File: src/rtl/fpu_add_sub_pkg.sv
// Shared constants and types for the FPU add/sub operand-alignment stage.
package fpu_add_sub_pkg;

  localparam int SIZE_EXP = 8;
  localparam int SIZE_MAN = 23;
  localparam int SIZE_GRS = 3;
  localparam int SIZE_SIG = SIZE_MAN + 1;
  localparam int SIZE_ALN = SIZE_SIG + SIZE_GRS;

  localparam logic [31:0] QNAN = 32'h7FC0_0000;

  typedef struct packed {
    logic                sign;
    logic [SIZE_EXP-1:0] exp;
    logic [SIZE_MAN-1:0] man;
  } fp32_t;

  typedef struct packed {
    logic                sign_large;
    logic [SIZE_EXP-1:0] exp_large;
    logic [SIZE_SIG-1:0] sig_large;
    logic [SIZE_SIG-1:0] sig_small;
    logic [SIZE_EXP-1:0] diff;
    logic                eff_sub;
    logic                swap;
  } align_s1_t;

  // Denormals have no hidden bit but share the exponent of the smallest normal.
  function automatic logic [SIZE_SIG-1:0] sig_of(input fp32_t f);
    return {|f.exp, f.man};
  endfunction

  function automatic logic [SIZE_EXP-1:0] eff_exp_of(input fp32_t f);
    return (f.exp == '0) ? SIZE_EXP'(1) : f.exp;
  endfunction

endpackage

File: src/rtl/add_sub_align_shift.sv
// Combinational right barrel shifter: bits shifted out collapse into the sticky LSB,
// and shift amounts beyond the datapath width saturate to a lone sticky bit.
module add_sub_align_shift
  import fpu_add_sub_pkg::*;
(
  input  logic [SIZE_ALN-1:0] sig_in,
  input  logic [SIZE_EXP-1:0] shamt,
  output logic [SIZE_ALN-1:0] sig_out
);

  logic [SIZE_ALN-1:0] shifted;
  logic [SIZE_ALN-1:0] lost_mask;

  always_comb begin
    shifted   = sig_in >> shamt;
    lost_mask = ~({SIZE_ALN{1'b1}} << shamt);
    if (shamt >= SIZE_EXP'(SIZE_ALN)) begin
      sig_out = {{(SIZE_ALN-1){1'b0}}, |sig_in};
    end else begin
      sig_out = {shifted[SIZE_ALN-1:1], shifted[0] | (|(sig_in & lost_mask))};
    end
  end

endmodule

File: src/rtl/fpu_add_sub_align.sv
// Two-stage valid/ready operand alignment for the FPU adder: compare/swap, then align.
// Optional NaN/Inf detection is built when FPU_ALIGN_SPECIAL_EN is defined.
module fpu_add_sub_align
  import fpu_add_sub_pkg::*;
(
  input  logic                i_clk,
  input  logic                i_rst_n,
  input  logic                i_valid,
  output logic                o_ready,
  input  logic [31:0]         i_data_a,
  input  logic [31:0]         i_data_b,
  input  logic                i_op,
  output logic                o_valid,
  input  logic                i_ready,
  output logic                o_sign_large,
  output logic [SIZE_EXP-1:0] o_exp_large,
  output logic [SIZE_ALN-1:0] o_man_large,
  output logic [SIZE_ALN-1:0] o_man_small,
  output logic                o_eff_sub,
  output logic                o_swap,
  output logic                o_special,
  output logic [31:0]         o_special_res
);

  fp32_t               op_a;
  fp32_t               op_b;
  logic                sign_b_eff;
  logic [SIZE_EXP-1:0] exp_a;
  logic [SIZE_EXP-1:0] exp_b;
  logic [SIZE_SIG-1:0] sig_a;
  logic [SIZE_SIG-1:0] sig_b;
  logic [SIZE_EXP:0]   diff_sum;
  logic                swap;
  logic [SIZE_EXP-1:0] diff_abs;
  align_s1_t           s1_next;
  align_s1_t           s1;
  logic                s1_valid;
  logic                s2_valid;
  logic                s1_load;
  logic                s2_load;
  logic [SIZE_ALN-1:0] small_aligned;

  assign op_a       = i_data_a;
  assign op_b       = i_data_b;
  assign sign_b_eff = op_b.sign ^ i_op;
  assign exp_a      = eff_exp_of(op_a);
  assign exp_b      = eff_exp_of(op_b);
  assign sig_a      = sig_of(op_a);
  assign sig_b      = sig_of(op_b);

  // Carry out of A + ~B + 1 is set exactly when exp_a >= exp_b.
  assign diff_sum = {1'b0, exp_a} + {1'b0, ~exp_b} + {{SIZE_EXP{1'b0}}, 1'b1};
  assign swap     = !diff_sum[SIZE_EXP] || ((exp_a == exp_b) && (sig_b > sig_a));
  assign diff_abs = diff_sum[SIZE_EXP] ? diff_sum[SIZE_EXP-1:0]
                                       : (~diff_sum[SIZE_EXP-1:0] + SIZE_EXP'(1));

  assign s1_next.sign_large = swap ? sign_b_eff : op_a.sign;
  assign s1_next.exp_large  = swap ? exp_b : exp_a;
  assign s1_next.sig_large  = swap ? sig_b : sig_a;
  assign s1_next.sig_small  = swap ? sig_a : sig_b;
  assign s1_next.diff       = diff_abs;
  assign s1_next.eff_sub    = op_a.sign ^ sign_b_eff;
  assign s1_next.swap       = swap;

  assign s2_load = !s2_valid || i_ready;
  assign s1_load = !s1_valid || s2_load;
  assign o_ready = s1_load;
  assign o_valid = s2_valid;

  add_sub_align_shift u_shift (
    .sig_in  ({s1.sig_small, {SIZE_GRS{1'b0}}}),
    .shamt   (s1.diff),
    .sig_out (small_aligned)
  );

  always_ff @(posedge i_clk or negedge i_rst_n) begin
    if (!i_rst_n) begin
      s1_valid <= 1'b0;
      s1       <= '0;
    end else if (s1_load) begin
      s1_valid <= i_valid;
      if (i_valid) s1 <= s1_next;
    end
  end

  // Held outputs stay bit-stable because data only moves on a stage-2 load.
  always_ff @(posedge i_clk or negedge i_rst_n) begin
    if (!i_rst_n) begin
      s2_valid     <= 1'b0;
      o_sign_large <= 1'b0;
      o_exp_large  <= '0;
      o_man_large  <= '0;
      o_man_small  <= '0;
      o_eff_sub    <= 1'b0;
      o_swap       <= 1'b0;
    end else if (s2_load) begin
      s2_valid <= s1_valid;
      if (s1_valid) begin
        o_sign_large <= s1.sign_large;
        o_exp_large  <= s1.exp_large;
        o_man_large  <= {s1.sig_large, {SIZE_GRS{1'b0}}};
        o_man_small  <= small_aligned;
        o_eff_sub    <= s1.eff_sub;
        o_swap       <= s1.swap;
      end
    end
  end

`ifdef FPU_ALIGN_SPECIAL_EN
  logic        a_max;
  logic        b_max;
  logic        any_nan;
  logic        special_in;
  logic [31:0] special_res_in;
  logic        s1_special;
  logic [31:0] s1_special_res;

  assign a_max      = &op_a.exp;
  assign b_max      = &op_b.exp;
  assign any_nan    = (a_max && |op_a.man) || (b_max && |op_b.man);
  assign special_in = a_max || b_max;

  // Inf minus Inf of the same magnitude has no meaningful sign, so it becomes NaN.
  always_comb begin
    special_res_in = '0;
    if (any_nan || (a_max && b_max && s1_next.eff_sub)) special_res_in = QNAN;
    else if (a_max) special_res_in = {op_a.sign, {SIZE_EXP{1'b1}}, {SIZE_MAN{1'b0}}};
    else if (b_max) special_res_in = {sign_b_eff, {SIZE_EXP{1'b1}}, {SIZE_MAN{1'b0}}};
  end

  always_ff @(posedge i_clk or negedge i_rst_n) begin
    if (!i_rst_n) begin
      s1_special     <= 1'b0;
      s1_special_res <= '0;
      o_special      <= 1'b0;
      o_special_res  <= '0;
    end else begin
      if (s1_load && i_valid) begin
        s1_special     <= special_in;
        s1_special_res <= special_res_in;
      end
      if (s2_load && s1_valid) begin
        o_special     <= s1_special;
        o_special_res <= s1_special_res;
      end
    end
  end
`else
  assign o_special     = 1'b0;
  assign o_special_res = '0;
`endif

endmodule
File: config.mk
export PLATFORM = asap7
export DESIGN_NAME = fpu_add_sub_align
export DESIGN_NICKNAME = d
export VERILOG_FILES = /design/src/rtl/fpu_add_sub_pkg.sv /design/src/rtl/add_sub_align_shift.sv /design/src/rtl/fpu_add_sub_align.sv
export SDC_FILE = /design/constraint.sdc
export NUM_CORES = 1
export LEC_CHECK = 0
export BUFFER_PORTS_ARGS = -buffer_cell BUFx2_ASAP7_75t_R
export CORE_MARGIN = 1.2
export CORE_UTILIZATION = 43
export CORNER = TC
export CTS_CLUSTER_DIAMETER = 15
export CTS_CLUSTER_SIZE = 30
export DETAILED_ROUTE_END_ITERATION = 10
export PLACE_DENSITY = 0.75
export RECOVER_POWER = 100
export SLEW_MARGIN = 20
export SYNTH_ARGS = -nofsm -noshare
export SYNTH_HDL_FRONTEND = slang
export SYNTH_SLANG_ARGS = --single-unit
File: constraint.sdc
# times in ps, capacitances in fF
create_clock -name i_clk -period 570 [get_ports i_clk]
set_input_delay 85.5 -clock i_clk [delete_from_list [all_inputs] [get_ports i_clk]]
set_output_delay 85.5 -clock i_clk [all_outputs]
set_load 2 [all_outputs]
==> results of run 1 <==
cell type report:
cell class              instances  share of cell area (%)
multi-input cells             701                    48.5
flip-flops and latches        131                    30.3
repair buffers                160                    7.44
tie cells                     167                    4.46
inverters                     146                    3.90
clock buffers                  22                    2.48
well taps                     134                    2.38
clock inverters                10                   0.551
flip-flops by register name (all words and copies together) (netlist names):
register and count:
o_eff_sub 1, o_exp_large 8, o_man_large 24, o_man_small 27, o_sign_large 1, o_swap 1
o_valid 1, s1 67, s1_valid 1
stage by stage:
| step | util, % | cell area (µm²) | power (mW) |
|---|---|---|---|
| after global routing | 49.5 | 164 | 1.06 |
| final | 49.5 | 164 | 1.03 |
| after global placement | 48.1 | 159 | 0.754 |
| after detailed placement | 48.1 | 159 | 0.757 |
| after CTS | 49.6 | 164 | 1.03 |
| after floorplan | - | 153 | 0.688 |
metal layers:
layer / track usage [%] / routed length, µm / up-vias
M1: - / - / 4180
M2: 22.2 / 1240 / 6301
M3: 18.1 / 1610 / 949
M4: 2.83 / 397 / 125
M5: 2.28 / 108 / 0
M6: 0 / 0 / 0
M7: 0 / 0 / -
report_power, final:
part,switching [mW],total (mW),internal [mW]
sequential,0.0501,0.354,0.304
clock,0.117,0.271,0.153
combinational,0.219,0.402,0.183
cells in the mapped netlist (13+ instances only):
master       count
AND2x2          35
AND3x1          71
AO21x1          63
AO221x1         13
AO32x1          17
AOI221x1        49
BUFx2          116
DFFASRHQNx1    131
INVx1          146
NAND2x1         86
NOR2x1          28
OA211x2        109
OA21x2          76
OR3x1           15
XNOR2x2         27
worst max-delay path, cell delays in order:
cell,delay [ps]
BUFx2,17
OR4x1,41
OA21x2,32
OR3x1,35
FAx1,22
INVx1,20
MAJx2,33
AO221x1,38
AO222x2,51
AND2x2,48
BUFx2,62
OA211x2,62
AOI221x1,17
worst paths after layout:
path / start / to / cells past startpoint
setup / recovery: i_data_b[25] / s1[22]$_DFFE_PN0P_ / 13
hold / removal: i_ready / o_valid$_DFFE_PN0P_ / 2
setup reg to reg: s1[3]$_DFFE_PN0P_ / o_man_small[9]$_DFFE_PN0P_ / 9
hold reg to reg: s1_valid$_DFFE_PN0P_ / o_valid$_DFFE_PN0P_ / 1
max in group asynchronous: i_rst_n / o_man_large[15]$_DFFE_PN0P_ / 2
min in group asynchronous: i_rst_n / o_man_small[7]$_DFFE_PN0P_ / 1
cells by family after synthesis:
family | count (synthesis)
AO/OA/AOI/OAI | 379
XOR/XNOR | 34
adder cells (fa/ha/maj) | 8
buffers and inverters | 270
flip-flops | 131
other | 2
AND/OR/NAND/NOR | 280
==> metrics.txt, run 1 <==
filler instances=1750; slew margin rel.=-11.0%; Reg2Reg Setup Slack=102 ps; Clk pin slew, worst setup/hold paths=15 ps; Post-DP HPWL=2.47 mm; Syn Inst Count=1104; Unique masters post-synth=44; Compound-Gate Fraction of Synth Area=32.7%; count of final setup violators=0; routed vias=11600; Post-synth ARST share=100%; top-area cell type share of the netlist area=34.1%; largest net degree at the start of global routing=76; Final Non-Filler Cells=1471; worst hold path class=in2reg; clk_skew=5.33 ps; Fin. Hold Viols=0; share of post-route cells with drive strength above 1=35.6%; post-synthesis sequential area ratio=34.1%; core box area=331 µm²; Critical Path Fanout Max=32; Slew Viols, Final=76; Simple-Gate Fraction of Synth Area=17.5%; placed cells=1439; syn avg cell area=0.132 µm²; first-iteration detailed-routing DRC count=347; Synth Flop Type=DFFASRHQNx1; PwrDens=6260 nW/µm²; sequential cell area=49.7 µm²; worst hold margin=14.0 ps; Num CTS Buffers=17; Post-CTS Setup Bufs=0; Worst EP required=624 ps; Worst VDD drop=2.16 mV; Synth area leaders=DFFASRHQNx1, OA211x2, AOI221x1, BUFx2, OA21x2; die area=432 µm²; row count=67; Post-CTS Resized=0; first-pass GRT wire length=5.29 mm; kind of critical path=in2reg; GRT overflow=0; Die W=20.8 µm; total track usage=9.30%; most frequent cells in the layout=INVx1, BUFx2, DFFASRHQNx1, TIEHIx1, OA211x2; die height=20.8 µm; commonest non-fill, non-tap cell in the layout=INVx1; leakage=114 nW; # diodes=0; post-synthesis adder-cell area fraction=0.772%; outcome=finished with violations; Setup Slack @ Placement=11.6 ps; DRC viols=0; Setup WS post-layout=49.6 ps; CP arrival=574 ps; Syn-to-layout area delta=12.7%; period utilization=91.3%; Multi-input gate area=79.5 µm²; CTS Buffer Depth=2; num ports=169; post-route minimum period=520 ps; Nets=1394; H-tree levels=4; buffers added on ports=132; Seq cells post-synth=131; XOR/XNOR share of the synthesized area=3.77%; failing checks=slew limit; Yosys top cell by area=DFFASRHQNx1; CTS tree=built; number of warnings issued by yosys=1; clock sink count=131; vias per inst=7.86; Post-Route WL=3.36 mm; Synth Cell Area=145 µm²; hold buffers post-CTS=0; Fmax=1920 MHz; ANT nets after route=0; vias in the first global route=10300; First-pass DRT Iterations=4; Max-Cap Viols=0; Setup TNS Final=0 ps; main combinational cell family by area after synthesis=compound AO/OA/AOI/OAI gates; Routability Congestion=0.561; Clk Latency, worst-skew pair=85 ps; drt wl/cell=2.28 µm; clk root buf=BUFx4; RSZ-0062 raised after global routing=no; startpoint types=input pin; initial core utilization=43.9%; Crit. End Element=flop; worst-margin pin slew=355 ps
No activity file was read; power rests on OpenSTA's default activity.
==> run 2, diff against run 1 <==
Settings changed: SYNTH_HIERARCHICAL set to 1, SYNTH_MINIMUM_KEEP_SIZE set to 0.
Clock period 570 ps to 510 ps, I/O delays scaled along.
==> run 2 against run 1 <==
The flow still finishes with violations (slew limit); power is 17% higher; clock power is 20% higher; sequential power hardly changed; cell count is 5.4% higher; combinational power is 28% higher; worst hold slack better by 6.0 ps; final area is 1.4% higher; non-clock buffer count is 3 lower; synthesized area is 0.19% higher; largest cell class unchanged.
==> metrics.txt, run 2 <==
Synth Cell Area=146 µm² (+0.19%); filler instances=1693 (-3.3%); DRC viols=0 (unchanged); Post-CTS Setup Bufs=0 (unchanged); clock power share=27.3% (+0.9 points); worst-margin pin slew=385 ps (+29.6 ps); syn avg cell area=0.126 µm² (-4.7%); slew margin rel.=-20.2% (-9.2 points); Setup TNS Final=0 ps (unchanged); startpoint types=input pin; Largest stage delay, worst path=66 ps (+4 ps); Syn Inst Count=1161 (+5.2%); ANT nets after route=0 (unchanged); most frequent cells in the layout=INVx1, BUFx2, DFFASRHQNx1, TIEHIx1, AO21x1; Fmax=2210 MHz; Unique masters post-synth=43 (-2.3%); row count=67 (unchanged); die area=433 µm² (+0.17%); largest net degree at the start of global routing=78 (+2.6%); Max-Cap Viols=0 (unchanged); PwrDens=7200 nW/µm² (+15%); # diodes=0 (unchanged); Reg2Reg Setup Slack=81 ps (-21 ps); Routability Congestion=0.590 (+5.1%); first-pass GRT wire length=5.22 mm (-1.2%); max reg flops=67 (unchanged); period utilization=88.8%; Clk pin slew, worst setup/hold paths=15 ps (about the same); RR Startpoint=s1[6]$_DFFE_PN0P_; hold path start=i_ready; CP arrival=524 ps (-50 ps); Flop pwr share=29.7% (-4.8 points); Fin. Hold Viols=0 (unchanged); WP buf/inv=2 (-1); R2R cell count=10 (+1); num ports=169 (unchanged); clock sink count=131 (unchanged); die height=20.8 µm (about the same); vias in the first global route=10100 (-1.9%); initial core utilization=43.9% (-0.045 points); Clk Latency, worst-skew pair=86 ps (about the same); top-area cell type share of the netlist area=34.1% (-0.065 points); biggest regs=s1 x67, o_man_small x27, o_man_large x24; Slowest-stage cell, CP=BUFx2; Synth top cells by count=INVx1, DFFASRHQNx1, AO21x1, BUFx2, AND2x2; Crit. End Element=flop; Critical Path Fanout Max=46 (+44%); post-route minimum period=453 ps; first-iteration detailed-routing DRC count=278 (-20%); routed vias=11500 (-0.83%); First-pass DRT Iterations=4 (unchanged); count leader, synth=INVx1; buffers added on ports=132 (unchanged); kind of critical path=in2reg; Post-synth ARST share=100% (unchanged); total track usage=9.29% (-0.0096 points); Setup Slack @ Placement=59.7 ps (+48.1 ps); crit-path cells=BUFx2 -> OR5x1 -> OA21x2 -> OA211x2 -> OR4x1 -> AO21x1 -> OA21x2 -> BUFx2 -> OA222x2; Slew Viols, Final=78 (+2.6%); share of post-route cells with drive strength above 1=39.8% (+4.2 points); number of warnings issued by yosys=33 (+32); Post-Route WL=3.38 mm (+0.69%); Worst EP required=581 ps (-43 ps); sw power=0.425 mW (+10%); Synth area leaders=DFFASRHQNx1, AO21x1, OA222x2, AND2x2, INVx1; hold buffers post-CTS=0 (unchanged); Num CTS Buffers=17 (unchanged); RSZ-0062 raised after global routing=no; CTS tree=built; Worst R2R End=o_man_small[0]$_DFFE_PN0P_; Synth Flop Type=DFFASRHQNx1; P_int=0.773 mW (+21%); commonest non-fill, non-tap cell in the layout=INVx1; outcome=finished with violations; Die W=20.8 µm (about the same); Setup WS post-layout=57.3 ps (+7.75 ps); largest register by flop count=s1; Nets=1473 (+5.7%); GRT overflow=0 (unchanged); hold path endpoint=o_valid$_DFFE_PN0P_; drt wl/cell=2.18 µm (-4.5%); post-synthesis sequential area ratio=34.1% (-0.065 points); count of final setup violators=0 (unchanged); combinational power share=43.1% (+3.9 points); H-tree levels=4 (unchanged); worst hold path class=in2reg; sequential cell area=49.7 µm² (unchanged); failing checks=slew limit; Post-DP HPWL=2.59 mm (+4.9%); Largest delay share family, worst path=compound AO/OA/AOI/OAI gates; Hold Crit Depth=3 (+1); Seq cells post-synth=131 (unchanged); clk root buf=BUFx4; Post-CTS Resized=0 (unchanged); core box area=332 µm² (+0.29%); Sw Ratio=35.5% (-2.1 points); Worst VDD drop=2.58 mV (+19%); Syn-to-layout area delta=14.1%; vias per inst=7.39 (-5.9%); Yosys top cell by area=DFFASRHQNx1; Multi-input gate area=80.1 µm² (+0.70%); leakage=121 nW (+6.1%); clk_skew=6.08 ps (+0.750 ps); CTS Buffer Depth=2 (unchanged)
## run 2: cell count changes after synthesis, sizes merged, moves of 45 or more
| cell | previous run | this run |
|---|---|---|
| AOI221 | 49 | 2 |
| AND2 | 35 | 88 |
| OA222 | 2 | 47 |
| OR2 | 9 | 80 |
| AND3 | 71 | 15 |
| OR3 | 15 | 64 |
| OA211 | 109 | 30 |
## run 2: power groups by stage
stage,Combinational (mW),Sequential (mW),Clock [mW]
after floorplan,0.432,0.359,0
after global placement,0.510,0.360,0
after detailed placement,0.514,0.360,0
after CTS,0.515,0.355,0.328
after global routing,0.539,0.358,0.338
final,0.516,0.355,0.326
## run 2: area by class of cell
cell class	count	share of cell area, %
multi-input cells	748	48.2
flip-flops and latches	131	29.9
repair buffers	157	7.22
tie cells	178	4.68
inverters	171	4.51
clock buffers	27	2.98
well taps	134	2.35
clock inverters	5	0.245
## run 2: how the worst max path moves through the flow
| stage | from | end | slack, ps | cells after the start |
|---|---|---|---|---|
| 2_1_floorplan | i_data_a[14] | s1[29]$_DFFE_PN0P_ | 91 | 10 |
| 3_3_place_gp | i_data_b[27] | s1[40]$_DFFE_PN0P_ | 64 | 9 |
| 3_5_place_dp | i_data_b[27] | s1[17]$_DFFE_PN0P_ | 60 | 9 |
| 4_1_cts | s1[6]$_DFFE_PN0P_ | o_man_small[0]$_DFFE_PN0P_ | 84 | 10 |
| 5_1_grt | i_data_b[27] | s1[42]$_DFFE_PN0P_ | 59 | 9 |
| 6_report | i_data_b[27] | s1[43]$_DFFE_PN0P_ | 57 | 9 |
## run 2: tightest hold or removal path: cells and delay by family
family	cells	cell delay [ps]
buf+inv	2	33
compound gates	1	9
## run 2: per-layer routing
metal	routed length, µm	vias up	track usage, %	part of all wire [%]
M4	397	113	2.82	12
M1	-	4286	-	-
M3	1640	802	18.4	49
M2	1240	6258	21.6	37
M5	105	0	2.55	3.1
M7	0	-	0	0
M6	0	0	0	0
## run 2: cells by family (layout without fill, tap and decap cells)
| group | Yosys count | count (layout) | share of synthesized area (%) |
|---|---|---|---|
| fa+ha+maj | 11 | 11 | 1.01 |
| simple gates | 370 | 370 | 22.7 |
| buf+inv | 280 | 360 | 10.9 |
| flops | 131 | 131 | 34.1 |
| other cells | 2 | 178 | 0.0600 |
| xor+xnor | 36 | 36 | 3.96 |
| compound gates | 331 | 331 | 27.3 |
## run 2: metrics by stage
| stage | hold WS (ps) | util [%] | total power, mW | cells | cell area, µm² |
|---|---|---|---|---|---|
| after floorplan | 55.3 | - | 0.790 | 1337 | 153 |
| after global placement | 65.3 | 48.6 | 0.870 | 1518 | 161 |
| after detailed placement | 66.0 | 48.6 | 0.875 | 1518 | 161 |
| after CTS | 0.645 | 50.2 | 1.20 | 1550 | 167 |
| after global routing | 13.8 | 50.1 | 1.24 | 1551 | 166 |
| final | 20.0 | 50.1 | 1.20 | 1551 | 166 |
==> run 3, diff against run 2 <==
==> constraint.sdc (replaced) <==
# times in ps, capacitances in fF
create_clock -name i_clk -period 510 [get_ports i_clk]
set_input_delay 51 -clock i_clk [delete_from_list [all_inputs] [get_ports i_clk]]
set_output_delay 51 -clock i_clk [all_outputs]
set_load 2 [all_outputs]
==> run 3 against run 2 <==
The flow still finishes with violations (slew limit); sequential share of layout area did not move; via count fell by 0.15%; final area did not move; setup slack improved by 5.3 ps; cell count barely moved; critical path type is now reg2reg; first-iteration DRC count rose by 6.1%; clock-buffer cell count did not move; highest routed layer unchanged; wire length rose by 0.38%.
==> metrics.txt, run 3 (same netlist as run 2, synthesis figures left out) <==
outcome=finished with violations; failing checks=slew limit; Syn-to-layout area delta=14.1% (unchanged); clock sink count=131 (unchanged); commonest non-fill, non-tap cell in the layout=INVx1; count of final setup violators=0 (unchanged); startpoint types=flop; DRC viols=0 (unchanged); crit-path cells=INVx1 -> BUFx3 -> INVx2 -> AO21x1 -> AO221x1 -> OA211x2 -> OR4x1 -> OR4x1 -> OA21x2 -> AND2x2 -> AO21x1; CTS tree=built; total track usage=9.34% (+0.057 points); Reg2Reg Setup Slack=63 ps (-18 ps); # diodes=0 (unchanged); die area=433 µm² (unchanged); post-route minimum period=447 ps (-5.29 ps); period utilization=87.7% (-1.0 points); worst hold path class=in2reg; RSZ-0062 raised after global routing=no; Crit. End Element=flop; largest net degree at the start of global routing=74 (-5.1%); routed vias=11400 (-0.15%); Post-CTS Setup Bufs=0 (unchanged); row count=67 (unchanged); slew margin rel.=-7.54% (+13 points); Setup WS post-layout=62.6 ps (+5.29 ps); Setup Slack @ Placement=64.0 ps (+4.26 ps); first-pass GRT wire length=5.25 mm (+0.46%); H-tree levels=4 (unchanged); PwrDens=7200 nW/µm² (about the same); num ports=169 (unchanged); Num CTS Buffers=17 (unchanged); Die W=20.8 µm (unchanged); Setup TNS Final=0 ps (unchanged); CTS Buffer Depth=2 (unchanged); Slowest-stage cell, CP=INVx2; first-iteration detailed-routing DRC count=295 (+6.1%); vias in the first global route=10200 (+0.95%); clk_skew=5.44 ps (-0.636 ps); leakage=121 nW (-0.31%); Largest stage delay, worst path=58 ps (-8 ps); Slew Viols, Final=74 (-5.1%); Clk pin slew, worst setup/hold paths=15 ps (about the same); clk root buf=BUFx4; Post-DP HPWL=2.59 mm (+0.16%); CP arrival=524 ps (about the same); First-pass DRT Iterations=4 (unchanged); GRT overflow=0 (unchanged); worst hold margin=11.3 ps (-8.78 ps); Worst VDD drop=2.48 mV (-3.6%); Worst EP required=587 ps (+6 ps); max reg flops=67 (unchanged); Routability Congestion=0.580 (-1.7%); die height=20.8 µm (unchanged); Post-Route WL=3.39 mm (+0.38%); drt wl/cell=2.19 µm (+0.32%); largest register by flop count=s1; worst-margin pin slew=344 ps (-40.7 ps); most frequent cells in the layout=INVx1, BUFx2, DFFASRHQNx1, TIEHIx1, AO21x1; Critical Path Fanout Max=37 (-20%); M3 wire len=1.66 mm (+1.2%); Max-Cap Viols=0 (unchanged); kind of critical path=reg2reg; ANT nets after route=0 (unchanged); Routed M2 length=1.24 mm (+0.16%); share of post-route cells with drive strength above 1=39.8% (+0.042 points); Clk Latency, worst-skew pair=86 ps (about the same); M4 WL=380 µm (-4.3%); Fin. Hold Viols=0 (unchanged); biggest regs=s1 x67, o_man_small x27, o_man_large x24; initial core utilization=43.9% (unchanged); Nets=1474 (+0.068%); Fmax=2240 MHz (+1.2%); vias per inst=7.37 (-0.21%); buffers added on ports=132 (unchanged); core box area=332 µm² (unchanged)
run 3: repair_timing:
action | in CTS | in global routing
gates resized for setup | 0 | 0
hold buffers | 4 | 0
endpoints found under the hold margin | 60 | 0
setup endpoints to repair | 0 | 0
run 3: power by group:
| group | switching (mW) | internal, mW | total (mW) |
|---|---|---|---|
| Combinational | 0.281 | 0.236 | 0.517 |
| Sequential | 0.0186 | 0.336 | 0.355 |
| Clock | 0.126 | 0.199 | 0.325 |
run 3: critical path: cells and delay by family, from the launching register on:
kind	cells	cell delay (ps)
AOI/OAI and AO/OA	5	160
buffers and inverters	3	121
DFF	1	56
and+or+nand+nor	3	93
run 3: worst paths after layout:
path,cells after the start,endpoint,from
worst min register to register,1,o_valid$_DFFE_PN0P_,o_valid$_DFFE_PN0P_
worst max-delay path,11,o_man_small[0]$_DFFE_PN0P_,s1[2]$_DFFE_PN0P_
worst max register to register,11,o_man_small[0]$_DFFE_PN0P_,s1[2]$_DFFE_PN0P_
min in group asynchronous,2,o_man_large[15]$_DFFE_PN0P_,i_rst_n
worst min-delay path,4,o_valid$_DFFE_PN0P_,i_ready
max in group asynchronous,3,o_man_small[24]$_DFFE_PN0P_,i_rst_n
run 3: metrics by stage:
| stage | utilization, % | power (mW) | instance area, µm² | cells |
|---|---|---|---|---|
| global placement | 48.5 | 0.869 | 161 | 1516 |
| global route | 50.1 | 1.24 | 166 | 1552 |
| detailed placement | 48.5 | 0.874 | 161 | 1516 |
| floorplan | - | 0.790 | 153 | 1337 |
| CTS | 50.2 | 1.20 | 167 | 1552 |
| finish | 50.1 | 1.20 | 166 | 1552 |
run 3: layout make-up:
cell class | instances | area (µm²)
multi-input combinational | 748 | 80.1
tie | 178 | 7.79
clock buffer | 27 | 4.93
inverter | 171 | 7.49
timing repair buffer | 158 | 12.0
fill | 1719 | 166
clock inverter | 5 | 0.423
sequential | 131 | 49.7
tap | 134 | 3.91
run 3: per-layer routing:
layer / GRT usage (%) / part of all wire, % / up-vias
M7: 0 / 0 / -
M4: 2.80 / 11 / 107
M5: 2.46 / 3.3 / 0
M6: 0 / 0 / 0
M1: - / - / 4288
M3: 18.7 / 49 / 811
M2: 21.7 / 37 / 6236
